[config.mk]
export PLATFORM = asap7
export DESIGN_NAME = vga_color_sequencer
export DESIGN_NICKNAME = d
export VERILOG_FILES = /design/src/rtl/vga_color_sequencer.sv
export SDC_FILE = /design/constraint.sdc
export NUM_CORES = 1
export LEC_CHECK = 0
export BUFFER_PORTS_ARGS = -buffer_cell BUFx2_ASAP7_75t_R
export CORE_MARGIN = 2
export CORE_UTILIZATION = 35
export CORNER = WC
export DETAILED_ROUTE_END_ITERATION = 6
export SYNTH_ARGS = -nofsm -noshare
export SYNTH_HDL_FRONTEND = slang
export SYNTH_SLANG_ARGS = --single-unit
[constraint.sdc]
# times in ps, capacitances in fF
create_clock -name CLK -period 462 [get_ports CLK]
set_input_delay 0 -clock CLK [delete_from_list [all_inputs] [get_ports CLK]]
set_output_delay 0 -clock CLK [all_outputs]
set_load 0.5 [all_outputs]
[src/rtl/vga_color_sequencer.sv]
// Frame-synchronous colour-select controller: synchronizes and debounces board switches,
// applies them only at the start of vertical blanking, and optionally auto-cycles colours.
module vga_color_sequencer #(
    parameter int DB_CYCLES       = 500000,
    parameter int DB_W            = 20,
    parameter int FRAMES_PER_STEP = 30,
    parameter int V_BLANK_START   = 480
) (
    input  logic       CLK,
    input  logic       RESET,
    input  logic       pix_tick,
    input  logic [9:0] pix_x,
    input  logic [9:0] pix_y,
    input  logic [2:0] sw_rgb,
    input  logic       sw_auto,
    output logic [2:0] ctrl_rgb,
    output logic       frame_tick,
    output logic       mode_auto
);

    localparam int FC_W = (FRAMES_PER_STEP > 1) ? $clog2(FRAMES_PER_STEP) : 1;
    localparam logic [DB_W-1:0] DB_LAST = DB_W'(DB_CYCLES - 1);
    localparam logic [FC_W-1:0] FC_LAST = FC_W'(FRAMES_PER_STEP - 1);
    localparam logic [9:0]      VB_ROW  = 10'(V_BLANK_START);

    localparam logic [0:0] ST_MANUAL = 1'b0;
    localparam logic [0:0] ST_AUTO   = 1'b1;

    logic [3:0]      s1_q, s2_q, s2d_q;
    logic [3:0]      stable_q, stable_d;
    logic [DB_W-1:0] cnt_q, cnt_d;
    logic [0:0]      state_q, state_d;
    logic [FC_W-1:0] fcnt_q, fcnt_d;
    logic [2:0]      rgb_q, rgb_d;
    logic            ftick_q;
    logic            fb_s;
    logic            db_clear_s;

    // Auto-mode colour step; wraps 7 back to 1 so black is never produced.
    function automatic logic [2:0] next_color(input logic [2:0] c);
        next_color = (c == 3'b111) ? 3'b001 : (c + 3'b001);
    endfunction

    assign fb_s       = pix_tick && (pix_x == 10'd0) && (pix_y == VB_ROW);
    assign db_clear_s = (s2_q == stable_q) || (s2_q != s2d_q);

    // Debounce: accept s2 only after it has held a new value for DB_CYCLES cycles.
    always_comb begin
        cnt_d    = cnt_q;
        stable_d = stable_q;
        if (db_clear_s) begin
            cnt_d = '0;
        end else if (cnt_q == DB_LAST) begin
            stable_d = s2_q;
            cnt_d    = '0;
        end else begin
            cnt_d = cnt_q + DB_W'(1);
        end
    end

    // Mode/colour state machine, advanced only on frame-boundary cycles.
    always_comb begin
        state_d = state_q;
        fcnt_d  = fcnt_q;
        rgb_d   = rgb_q;
        if (fb_s) begin
            case (state_q)
                ST_MANUAL: begin
                    if (stable_q[3]) begin
                        state_d = ST_AUTO;
                        rgb_d   = (rgb_q != 3'b000) ? rgb_q : 3'b001;
                        fcnt_d  = '0;
                    end else begin
                        rgb_d = stable_q[2:0];
                    end
                end
                ST_AUTO: begin
                    if (!stable_q[3]) begin
                        state_d = ST_MANUAL;
                        rgb_d   = stable_q[2:0];
                        fcnt_d  = '0;
                    end else if (fcnt_q == FC_LAST) begin
                        fcnt_d = '0;
                        rgb_d  = next_color(rgb_q);
                    end else begin
                        fcnt_d = fcnt_q + FC_W'(1);
                    end
                end
                default: begin
                    state_d = ST_MANUAL;
                    fcnt_d  = '0;
                    rgb_d   = 3'b000;
                end
            endcase
        end else begin
            state_d = state_q;
        end
    end

    // All state registers with synchronous active-high reset.
    always_ff @(posedge CLK) begin
        if (RESET) begin
            s1_q     <= 4'b0000;
            s2_q     <= 4'b0000;
            s2d_q    <= 4'b0000;
            stable_q <= 4'b0000;
            cnt_q    <= '0;
            state_q  <= ST_MANUAL;
            fcnt_q   <= '0;
            rgb_q    <= 3'b000;
            ftick_q  <= 1'b0;
        end else begin
            s1_q     <= {sw_auto, sw_rgb};
            s2_q     <= s1_q;
            s2d_q    <= s2_q;
            stable_q <= stable_d;
            cnt_q    <= cnt_d;
            state_q  <= state_d;
            fcnt_q   <= fcnt_d;
            rgb_q    <= rgb_d;
            ftick_q  <= fb_s;
        end
    end

    assign ctrl_rgb   = rgb_q;
    assign frame_tick = ftick_q;
    assign mode_auto  = (state_q == ST_AUTO);

endmodule

Word level (Yosys, flattened, before mapping)
Cells that the tools add are included.
- register bits: 46
- input bits: 27
- output and inout bits: 5
- add/sub/neg operators: 3
- eq/ne operators: 9
- mux-type cells: 11
- bitwise logic cells: 2
- reduce and logical (&&, ||, !) cells: 9
- operator list (operator ; number):
    20-bit by 1-bit adder with 20-bit output, second input constant ; 1
    20-bit by 19-bit == test with 1-bit output, second input constant ; 1
    3-bit 2-to-1 mux ; 5
    5-bit 2-to-1 mux ; 3
    10-bit by 9-bit == test with 1-bit output, second input constant ; 1
    10-bit zero test ; 1
    5-bit case mux with 2 select lines ; 1
    3-bit case mux with 2 select lines ; 1
    5-bit by 1-bit adder with 5-bit output, second input constant ; 1
    5-bit == test, second input constant ; 1
    4-bit == test ; 1
    4-bit inequality test ; 1
    2-bit AND reduction ; 2
    3-bit by 1-bit adder with 3-bit output, second input constant ; 1
    3-bit == test, second input constant ; 1
    3-bit by 2-bit inequality test with 1-bit output, second input constant ; 1
    3-bit inequality test, second input constant ; 1
    3-bit AND reduction ; 1
    3-bit nonzero test ; 1
    3-bit OR reduction ; 1
    1-bit logical AND ; 2
    2-bit inequality test, second input constant ; 1
    1-bit inverter ; 2
    1-bit logical OR ; 1
    1-bit 2-to-1 mux ; 1

Logic depth before layout (Yosys ltp)
Gate-level depths: netlist (run 1).
- word-level depth: 5
- gate-level depth with buffers: 8
- depth with buffers taken out: 5

Worst setup path before layout (run 1)
Ideal clock, no wire load.
- path type: register -> register
- start point: register cnt_q[0]
- end point: register cnt_q[19]
- library setup time: 28.2 ps
- arrival time: 436.3 ps
- required time: 433.8 ps
- path slack: -2.4 ps
- stages on the path, launching flop included: 7
- period minus slack after synthesis: 464.4 ps
- cells stage by stage: DFFHQNx1 -> OR5x1 -> BUFx2 -> OR4x1 -> OR4x1 -> XOR2x2 -> AND2x2
- longest elaborated chain between the ends: 2
- elaborated cells between the ends (all ways): 3
- those cells by class: 1 x add/sub; 1 x eq/ne; 1 x reduce/logical
- RTL lines (element ; RTL line ; RTL):
    start: declaration ; 31 ; logic [DB_W-1:0] cnt_q, cnt_d;
    start signal: assignment ; 117 ; cnt_q <= cnt_d;
    parallel branches: the longest is 2 deep, another holds 20-bit by 1-bit adder with 20-bit output ; n/a ;
Parallel ways; which one is timed is not known.
A chain may end at the register's enable or synchronous reset.

Worst setup path after layout (run 1)
- start point: register cnt_q[4]
- end point: register cnt_q[18]
The elaborated chain is that of the path after synthesis.

==> reports/results.tsv, run 1 <==
metric	value	unit
status	completed	
vias in the first global route	2289	
Max FO, Critical Path	5	
Gate Count Post-Synth	245	
Clk pwr share	27.7	%
TritonCTS buffer count	5	
drt pass-1 iters	2	
Setup Viol. Count Final	0	
Yosys reg bits	46	
Reg clk slew, reported paths	64	ps
number of port buffers	31	
register area	13.4	sq um
clock tree buffer depth	2	
worst slew pin tran	162	ps
Initial Util	35.9	%
area leader, netlist	DFFHQNx1	
Synth top area share	41.3	%
critical path launch point	cnt_q[4]$_SDFF_PP0_	
Startpoint Class	flop	
share of layout cells above drive strength 1	36.9	%
VDD IR max	1.14	mV
Filler cells	453	
Hold Crit Class	primary input to flop	
CP required	523	ps
syn avg cell area	0.132	sq um
post-synth cell types	29	
IO Pins	32	
combinational share of power	8.7	%
drt wl/cell	1.52	microns
Clk Latency, worst-skew pair	83	ps
Sw Share	23.2	%
RD Place Congestion	0.516	
Final Hold Viols	0	
top post-synthesis cells by area	DFFHQNx1, NAND2x1, AND3x1	
# Max-Cap Violations	0	
# diodes	0	
clock skew	9.38	ps
Post-CTS Setup Bufs	0	
Post-Syn Area	32.5	sq um
# DRC	0	
Crit. End Element	flop	
first-pass GRT wire length	970	microns
Cell Rows	35	
fin area	38.8	sq um
via count	2248	
total clock sinks	46	
Resized cells post-CTS	0	
H-tree depth	2	
Core ar.	90.3	sq um
Post-Syn Nets	272	
Rel. slew slack	49.4	%
CP arrival	505	ps
non-filler cells, final	376	
commonest non-fill, non-tap cells in the layout	BUFx2, DFFHQNx1, INVx1	
area delta synth->final	19.5	%
grt total ovfl	0	
Nets	333	
min-delay src	sw_auto	
Placed Area	36.9	sq um
Tmin final	444	ps
pwr dens	3810	nW/um^2
commonest non-fill, non-tap cell in the layout	BUFx2	
P_int	0.113	mW
final wirelength	572	microns
Leak	465	nW
Tot GR Track Use	3.90	%
final setup TNS	0	ps
DRT antenna net count	0	
clk root buf	BUFx2	
DP Wirelength	451	microns
Die H	13.6	microns
Post-Place Cells	351	
RSZ-0062 raised after global routing	no	
Multi-input gate area	16.6	sq um
DIE AREA	186	sq um
Iteration-0 DRC Markers	23	
P_sw	0.0343	mW
Peak Freq	2250	MHz
YS warnings	1	
RR Startpoint	cnt_q[4]$_SDFF_PP0_	
Slew Limit Fails	0	
largest net degree at the start of global routing	22	
TritonCTS clock tree	built	
Seq/Total Area, Yosys	41.3	%
Seq pwr share	63.6	%
kind of critical path	flop to flop	
period utilization	96.0	%
Die Span X	13.6	microns
Vias/cell	5.98	
==> metal layers <==
metal  routed length (microns)  track usage [%]
M7                           0                0
M6                           0                0
M5                          46             1.77
M4                          27             1.36
M3                         258             7.15
M2                         239             8.81
==> sequential cells by signal, summed over array words and instances (netlist names) <==
signal and count:
cnt_q 20, ctrl_rgb 3, fcnt_q 5, frame_tick 1, mode_auto 1, s1_q 4
s2_q 4, s2d_q 4, stable_q 4
==> logic make-up (layout without fill, tap and decap cells) <==
kind of cell	count (synthesis)	count (layout)	synth area share (%)
AO/OA/AOI/OAI	27	27	10.4
buffers and inverters	40	101	7.50
AND/OR/NAND/NOR	121	121	35.3
XOR/XNOR	11	11	5.48
flip-flops	46	46	41.3
==> cell type report <==
cell class | instances | area share, %
tap | 70 | 5.26
clock inverter | 1 | 0.188
inverter | 24 | 2.71
timing repair buffer | 70 | 13.2
clock buffer | 6 | 1.24
multi-input combinational | 159 | 42.8
sequential | 46 | 34.6
==> cell usage after synthesis, drive strengths merged <==
master	number
DFFHQN	46
INV	24
NAND2	23
AND3	20
BUF	16
OR3	16
OR4	15
NOR2	13
AND2	10
OR2	10
XOR2	7
AO32	6
OAI21	6
OR5	6
AND5	4
AO21	4
AOI211	4
XNOR2	4
OA211	3
AND4	2
AOI21	1
AOI22	1
NAND3	1
NOR3	1
OA21	1
OA31	1
==> final timing paths <==
| kind | endpoint | slack (ps) | cells past startpoint |
|---|---|---|---|
| worst max-delay path | cnt_q[18]$_SDFF_PP0_ | 18 | 6 |
| worst min-delay path | s1_q[3]$_SDFF_PP0_ | 14 | 5 |
| worst max register to register | cnt_q[18]$_SDFF_PP0_ | 18 | 6 |
| worst min register to register | s2_q[1]$_SDFF_PP0_ | 70 | 1 |
==> power by group through the flow <==
stage	combinational [mW]	clock, mW	sequential (mW)
after detailed placement	0.0112	0	0.0979
after global placement	0.0111	0	0.0979
final	0.0128	0.0410	0.0940
after CTS	0.0129	0.0419	0.0940
after floorplan	0.00667	0	0.0981
after global routing	0.0136	0.0444	0.0941
==> through the flow <==
stage | power, mW | hold WS, ps | setup slack (ps) | util (%)
2_1_floorplan | 0.105 | 9.63 | 1.51 | -
3_3_place_gp | 0.109 | 35.9 | 25.7 | 40.9
3_5_place_dp | 0.109 | 35.6 | 22.8 | 40.9
4_1_cts | 0.149 | 11.6 | 10.8 | 42.9
5_1_grt | 0.152 | 9.79 | 2.33 | 42.9
6_report | 0.148 | 13.8 | 18.4 | 42.9
==> critical path, stage by stage, from the launching register on <==
cell	delay [ps]
DFFHQNx1	95
OR5x1	92
OR4x1	80
BUFx2	45
OR3x1	53
NAND2x1	19
AND3x1	39
==> timing repair <==
item	CTS	global route
hold endpoints to repair	6	0
endpoints found under the setup margin	0	2
hold buffers	18	0
Note: power is estimated with default switching activity, not from simulation.
==> run 2: changes to the inputs <==
Settings changed: ABC_AREA from default to 1, PLACE_DENSITY from default to 0.66, SKIP_LAST_GASP from default to 1.
==> run 2 against run 1 <==
Net effect: combinational power grew 41%; count of clock-buffer cells in the layout grew 1; non-clock buffer count down 19; power increased by 21%; clock power up 60%; synthesized area up 33%; sequential power rose by 0.7%; largest power group unchanged.
==> reports/results.tsv, run 2 <==
metric	value	unit
status	completed	
Clk Latency, worst-skew pair	85	ps
drt wl/cell	1.43	microns
Synth Flop Type	DFFHQNx1	
# diodes	0	
worst slew pin tran	199	ps
share of layout cells above drive strength 1	31.2	%
Core ar.	119	sq um
Post-CTS Setup Bufs	0	
Startpoint Class	flop	
Gate Count Post-Synth	328	
largest net degree at the start of global routing	20	
pwr dens	3630	nW/um^2
commonest non-fill, non-tap cells in the layout	NOR2x1, BUFx2, DFFHQNx1	
hold path depth	6	
CP Depth	7	
Peak Freq	2460	MHz
Largest regs	cnt_q: 20 flops, fcnt_q: 5 flops	
sequence of cells on the critical path	XOR2x1 > NOR2x1 > NAND2x2 > NOR2x2 > NAND3x2 > BUFx6f > NOR2x1	
Vias/cell	5.52	
Reg2Reg Depth	7	
Post-Syn Nets	355	
clk root buf	BUFx4	
clock tree buffer depth	2	
grt total ovfl	0	
Async SR Flop Fraction	0	%
CP arrival	487	ps
Slew Limit Fails	0	
Crit. End Element	flop	
VDD IR max	2.08	mV
Seq/Total Area, Yosys	31.1	%
area delta synth->final	14.0	%
slowest CP cell	DFFHQNx1	
most frequent CP cell	NOR2x1	
DIE AREA	228	sq um
TritonCTS clock tree	built	
adder-cell share of the synthesized area	0	%
# DRC	0	
main combinational cell family by area after synthesis	simple AND/OR/NAND/NOR gates	
xor/xnor share of the synthesized area	12.9	%
RR Startpoint	s2_q[2]$_SDFF_PP0_	
RD Place Congestion	0.517	
via count	2530	
Tot GR Track Use	3.65	%
Yosys reg bits	46	
Simple-Gate Fraction of Synth Area	39.9	%
DP Wirelength	510	microns
final setup TNS	0	ps
Die Span X	15.1	microns
FF-to-FF End	cnt_q[19]$_SDFF_PP0_	
clock skew	6.49	ps
number of port buffers	31	
Initial Util	36.2	%
final wirelength	654	microns
CP delay by family, top	simple AND/OR/NAND/NOR gates	
RSZ-0062 raised after global routing	no	
Multi-input gate area	26.9	sq um
max reg flops	20	
CP peak stage delay	127	ps
Hold Crit Class	primary input to flop	
Compound-Gate Fraction of Synth Area	9.57	%
TritonCTS buffer count	5	
Setup Viol. Count Final	0	
Reg clk slew, reported paths	42	ps
Hold Path Sink	mode_auto$_SDFFE_PP0P_	
vias in the first global route	2624	
IO Pins	32	
Iteration-0 DRC Markers	61	
post-synth cell types	29	
commonest non-fill, non-tap cell in the layout	NOR2x1	
first-pass GRT wire length	1120	microns
top post-synthesis cells by area	DFFHQNx1, NOR2x1, NAND2x1	
Max FO, Critical Path	19	
Cell Rows	40	
Nets	404	
Filler cells	596	
Post-Syn Area	43.1	sq um
Final Hold Viols	0	
syn avg cell area	0.131	sq um
H-tree depth	2	
drt pass-1 iters	2	
DRT antenna net count	0	
internal reg-to-reg setup slack	56	ps
hold slack	20.2	ps
synth cell count leaders	NOR2x1, DFFHQNx1, NAND2x1	
min-delay src	RESET	
area leader, netlist	DFFHQNx1	
Rel. slew slack	37.8	%
total clock sinks	46	
kind of critical path	flop to flop	
Synth top area share	31.1	%
period utilization	87.9	%
YS warnings	1	
CP required	543	ps
Top reg by flops	cnt_q	
Leak	555	nW
register area	13.4	sq um
Tmin final	406	ps
top-count cell post-synth	NOR2x1	
crit path buf inv count	1	
# Max-Cap Violations	0	
Die H	15.1	microns
[run 2: cell count changes after synthesis, moves of 12 or more]
| cell | delta |
|---|---|
| AOI21x1 | +12 |
| OR3x1 | -15 |
| NOR2x2 | +12 |
| NAND3x1 | +16 |
| INVx1 | +12 |
| NOR2x1 | +60 |
| OR4x1 | -14 |
| NAND2x1 | +16 |
| AND3x1 | -17 |
[run 2: cells by family (layout without fill, tap and decap cells)]
family          Yosys count  in the layout
xor+xnor                 34             34
buf+inv                  46             96
compound gates           36             36
flops                    46             46
simple gates            166            166
[run 2: layer usage]
metal | global-route usage, % | wire [microns] | vias to the layer above
M1 | - | - | 1090
M3 | 7.01 | 317 | 62
M5 | 1.82 | 43 | 0
M7 | 0 | 0 | -
M6 | 0 | 0 | 0
M2 | 7.80 | 267 | 1345
M4 | 1.24 | 27 | 33
[run 2: what timing repair did]
action,CTS,global route
hold endpoints to repair,14,0
hold buffers,16,0
gates resized for setup,0,0
[run 2: how the worst max path moves through the flow]
stage | endpoint | slack, ps | from
final | cnt_q[19]$_SDFF_PP0_ | 56 | s2_q[2]$_SDFF_PP0_
after global routing | cnt_q[16]$_SDFF_PP0_ | 40 | cnt_q[0]$_SDFF_PP0_
after CTS | cnt_q[6]$_SDFF_PP0_ | 54 | s2_q[0]$_SDFF_PP0_
after detailed placement | cnt_q[16]$_SDFF_PP0_ | 59 | cnt_q[0]$_SDFF_PP0_
after global placement | cnt_q[16]$_SDFF_PP0_ | 63 | cnt_q[0]$_SDFF_PP0_
after floorplan | cnt_q[10]$_SDFF_PP0_ | 65 | cnt_q[0]$_SDFF_PP0_
[run 2: metrics by stage]
step | util (%) | power [mW] | cell area, sq um | setup WS, ps | std cells
4_1_cts | 41.3 | 0.179 | 49.1 | 54.0 | 458
3_3_place_gp | 39.4 | 0.115 | 46.9 | 63.4 | 434
6_report | 41.3 | 0.178 | 49.1 | 56.1 | 458
3_5_place_dp | 39.4 | 0.115 | 46.9 | 59.3 | 434
5_1_grt | 41.3 | 0.184 | 49.1 | 40.5 | 458
2_1_floorplan | - | 0.112 | 43.1 | 64.7 | 328
[run 2: power by group]
| part | total [mW] | switching (mW) | leakage (nW) | internal [mW] |
|---|---|---|---|---|
| sequential | 0.0947 | 0.00139 | 118 | 0.0931 |
| clock | 0.0657 | 0.0310 | 20.2 | 0.0347 |
| combinational | 0.0180 | 0.00913 | 417 | 0.00849 |
[run 2: final cells by class]
| cell class | count | area share (%) |
|---|---|---|
| Clock buffer | 7 | 2.08 |
| Sequential cell | 46 | 27.3 |
| Timing Repair Buffer | 51 | 7.72 |
| Multi-Input combinational cell | 236 | 54.7 |
| Tap cell | 80 | 4.75 |
| Inverter | 37 | 3.32 |
| Clock inverter | 1 | 0.148 |
[run 2: tightest hold or removal path, cell delays in order]
cell    delay [ps]
BUFx2           19
BUFx2           22
BUFx2           23
BUFx2           31
AO21x1          25
NOR2x1          12
==> run 3: changes to the inputs <==
Settings changed: PLACE_DENSITY 0.66 to 0.52.
Clock period 462 ps to 430 ps, I/O delays scaled along.
==> run 3 against run 2 <==
Net effect: die area unchanged; non-clock buffer count increased by 8; power increased by 12%; clock skew decreased by 1.5 ps; clock power increased by 19%; global-route usage increased by 0.15 points; count of clock-buffer cells in the layout unchanged; worst hold slack got worse by 14 ps; first-iteration DRC count decreased by 46%.
==> reports/results.tsv, run 3 (same netlist as run 2, synthesis figures left out) <==
metric	value	unit
status	completed	
P_int	0.153	mW
RR Startpoint	cnt_q[0]$_SDFF_PP0_	
Nets	412	
Peak Freq	2520	MHz
max reg flops	20	
min-delay src	RESET	
clk root buf	BUFx4	
Top reg by flops	cnt_q	
Core Util, Final	42.0	%
IO Pins	32	
Die H	15.1	microns
Hold Path Sink	cnt_q[0]$_SDFF_PP0_	
P_sw	0.0461	mW
share of layout cells above drive strength 1	32.6	%
most frequent CP cell	NOR2x1	
Filler cells	632	
TritonCTS clock tree	built	
Sw Share	23.1	%
Initial Util	36.2	%
area delta synth->final	15.9	%
top layer in use	M5	
Rel. slew slack	35.6	%
Post-CTS Setup Bufs	0	
pwr dens	4000	nW/um^2
FF-to-FF End	cnt_q[14]$_SDFF_PP0_	
commonest non-fill, non-tap cell in the layout	NOR2x1	
vias in the first global route	2536	
# diodes	0	
combinational share of power	10.0	%
commonest non-fill, non-tap cells in the layout	NOR2x1, BUFx2, DFFHQNx1	
slowest CP cell	DFFHQNx1	
Seq pwr share	50.8	%
Startpoint Class	flop	
routed wl M3	312	microns
CP arrival	464	ps
via count	2468	
hold path depth	4	
VDD IR max	2.03	mV
Multi-input gate area	26.9	sq um
M4 wire length	31	microns
Die Span X	15.1	microns
Core ar.	119	sq um
Cell Rows	40	
DP Wirelength	542	microns
Crit. End Element	flop	
Hold Crit Class	primary input to flop	
number of port buffers	31	
Reg2Reg Depth	7	
Total Power	0.200	mW
clock skew	4.96	ps
Tmin final	398	ps
Iteration-0 DRC Markers	33	
TritonCTS buffer count	5	
# DRC	0	
final wirelength	676	microns
H-tree depth	2	
clock tree buffer depth	2	
Slew Limit Fails	0	
worst slew pin tran	206	ps
Vias/cell	5.30	
Max FO, Critical Path	7	
Tot GR Track Use	3.81	%
Clk Latency, worst-skew pair	86	ps
CP required	496	ps
grt total ovfl	0	
internal reg-to-reg setup slack	32	ps
first-pass GRT wire length	1130	microns
period utilization	92.5	%
drt wl/cell	1.45	microns
CP peak stage delay	105	ps
final setup TNS	0	ps
drt pass-1 iters	3	
DRT antenna net count	0	
total clock sinks	46	
RSZ-0062 raised after global routing	no	
M2 wire length	303	microns
largest net degree at the start of global routing	23	
kind of critical path	flop to flop	
Leak	574	nW
RD Place Congestion	0.519	
sequence of cells on the critical path	NOR2x2 > NAND2x2 > NOR2x1 > NAND2x1 > NOR2x1 > XOR2x2 > NOR2x1	
Clk pwr share	39.2	%
register area	13.4	sq um
Setup Viol. Count Final	0	
# Max-Cap Violations	0	
Reg clk slew, reported paths	40	ps
Final Hold Viols	0	
DIE AREA	228	sq um
hold slack	6.05	ps
Largest regs	cnt_q: 20 flops, fcnt_q: 5 flops	
## run 3: cell types whose count changed in the layout (fill, tap and decap cells not counted)
cell,change
BUFx2,+6
INVx3,-1
BUFx6f,+1
INVx5,+1
BUFx10,+1
## run 3: area by class of cell
class,count,area share (%)
tap,80,4.67
multi-input combinational,236,53.8
clock buffer,7,2.31
timing repair buffer,59,8.91
inverter,37,3.27
sequential,46,26.9
clock inverter,1,0.204
## run 3: critical path: cells and delay by family, from the launching register on
kind	cells	cell delay (ps)
AND/OR/NAND/NOR	6	228
flip-flops	1	105
XOR/XNOR	1	44
## run 3: stage by stage
step                setup slack [ps]  instances  area, sq um
finish                          32.4        466         49.9
floorplan                       32.7        328         43.1
CTS                             29.2        466         49.9
global placement                41.1        445         47.7
global route                    9.71        466         49.9
detailed placement              32.7        445         47.7
## run 3: worst max path at each step
stage	from	endpoint	slack, ps	cells after the start
global route	cnt_q[0]$_SDFF_PP0_	cnt_q[13]$_SDFF_PP0_	10	7
finish	cnt_q[0]$_SDFF_PP0_	cnt_q[14]$_SDFF_PP0_	32	7
global placement	cnt_q[0]$_SDFF_PP0_	cnt_q[16]$_SDFF_PP0_	41	6
detailed placement	cnt_q[0]$_SDFF_PP0_	cnt_q[13]$_SDFF_PP0_	33	7
CTS	cnt_q[0]$_SDFF_PP0_	cnt_q[13]$_SDFF_PP0_	29	7
floorplan	cnt_q[0]$_SDFF_PP0_	cnt_q[10]$_SDFF_PP0_	33	7
## run 3: layer usage
layer / GRT usage [%] / vias up
M5: 1.44 / 0
M1: - / 1109
M7: 0 / -
M6: 0 / 0
M3: 7.20 / 53
M4: 1.63 / 25
M2: 8.36 / 1281
## run 3: power groups by stage
stage          clock network (mW)  registers, mW  logic (mW)
2_1_floorplan                   0          0.105      0.0148
3_3_place_gp                    0          0.106      0.0186
3_5_place_dp                    0          0.106      0.0187
4_1_cts                    0.0799          0.102      0.0203
5_1_grt                    0.0827          0.102      0.0211
6_report                   0.0783          0.102      0.0200
## run 3: timing repair
| item | CTS | global route |
|---|---|---|
| resized for setup | 0 | 0 |
| endpoints found under the hold margin | 5 | 0 |
| hold buffers | 13 | 0 |
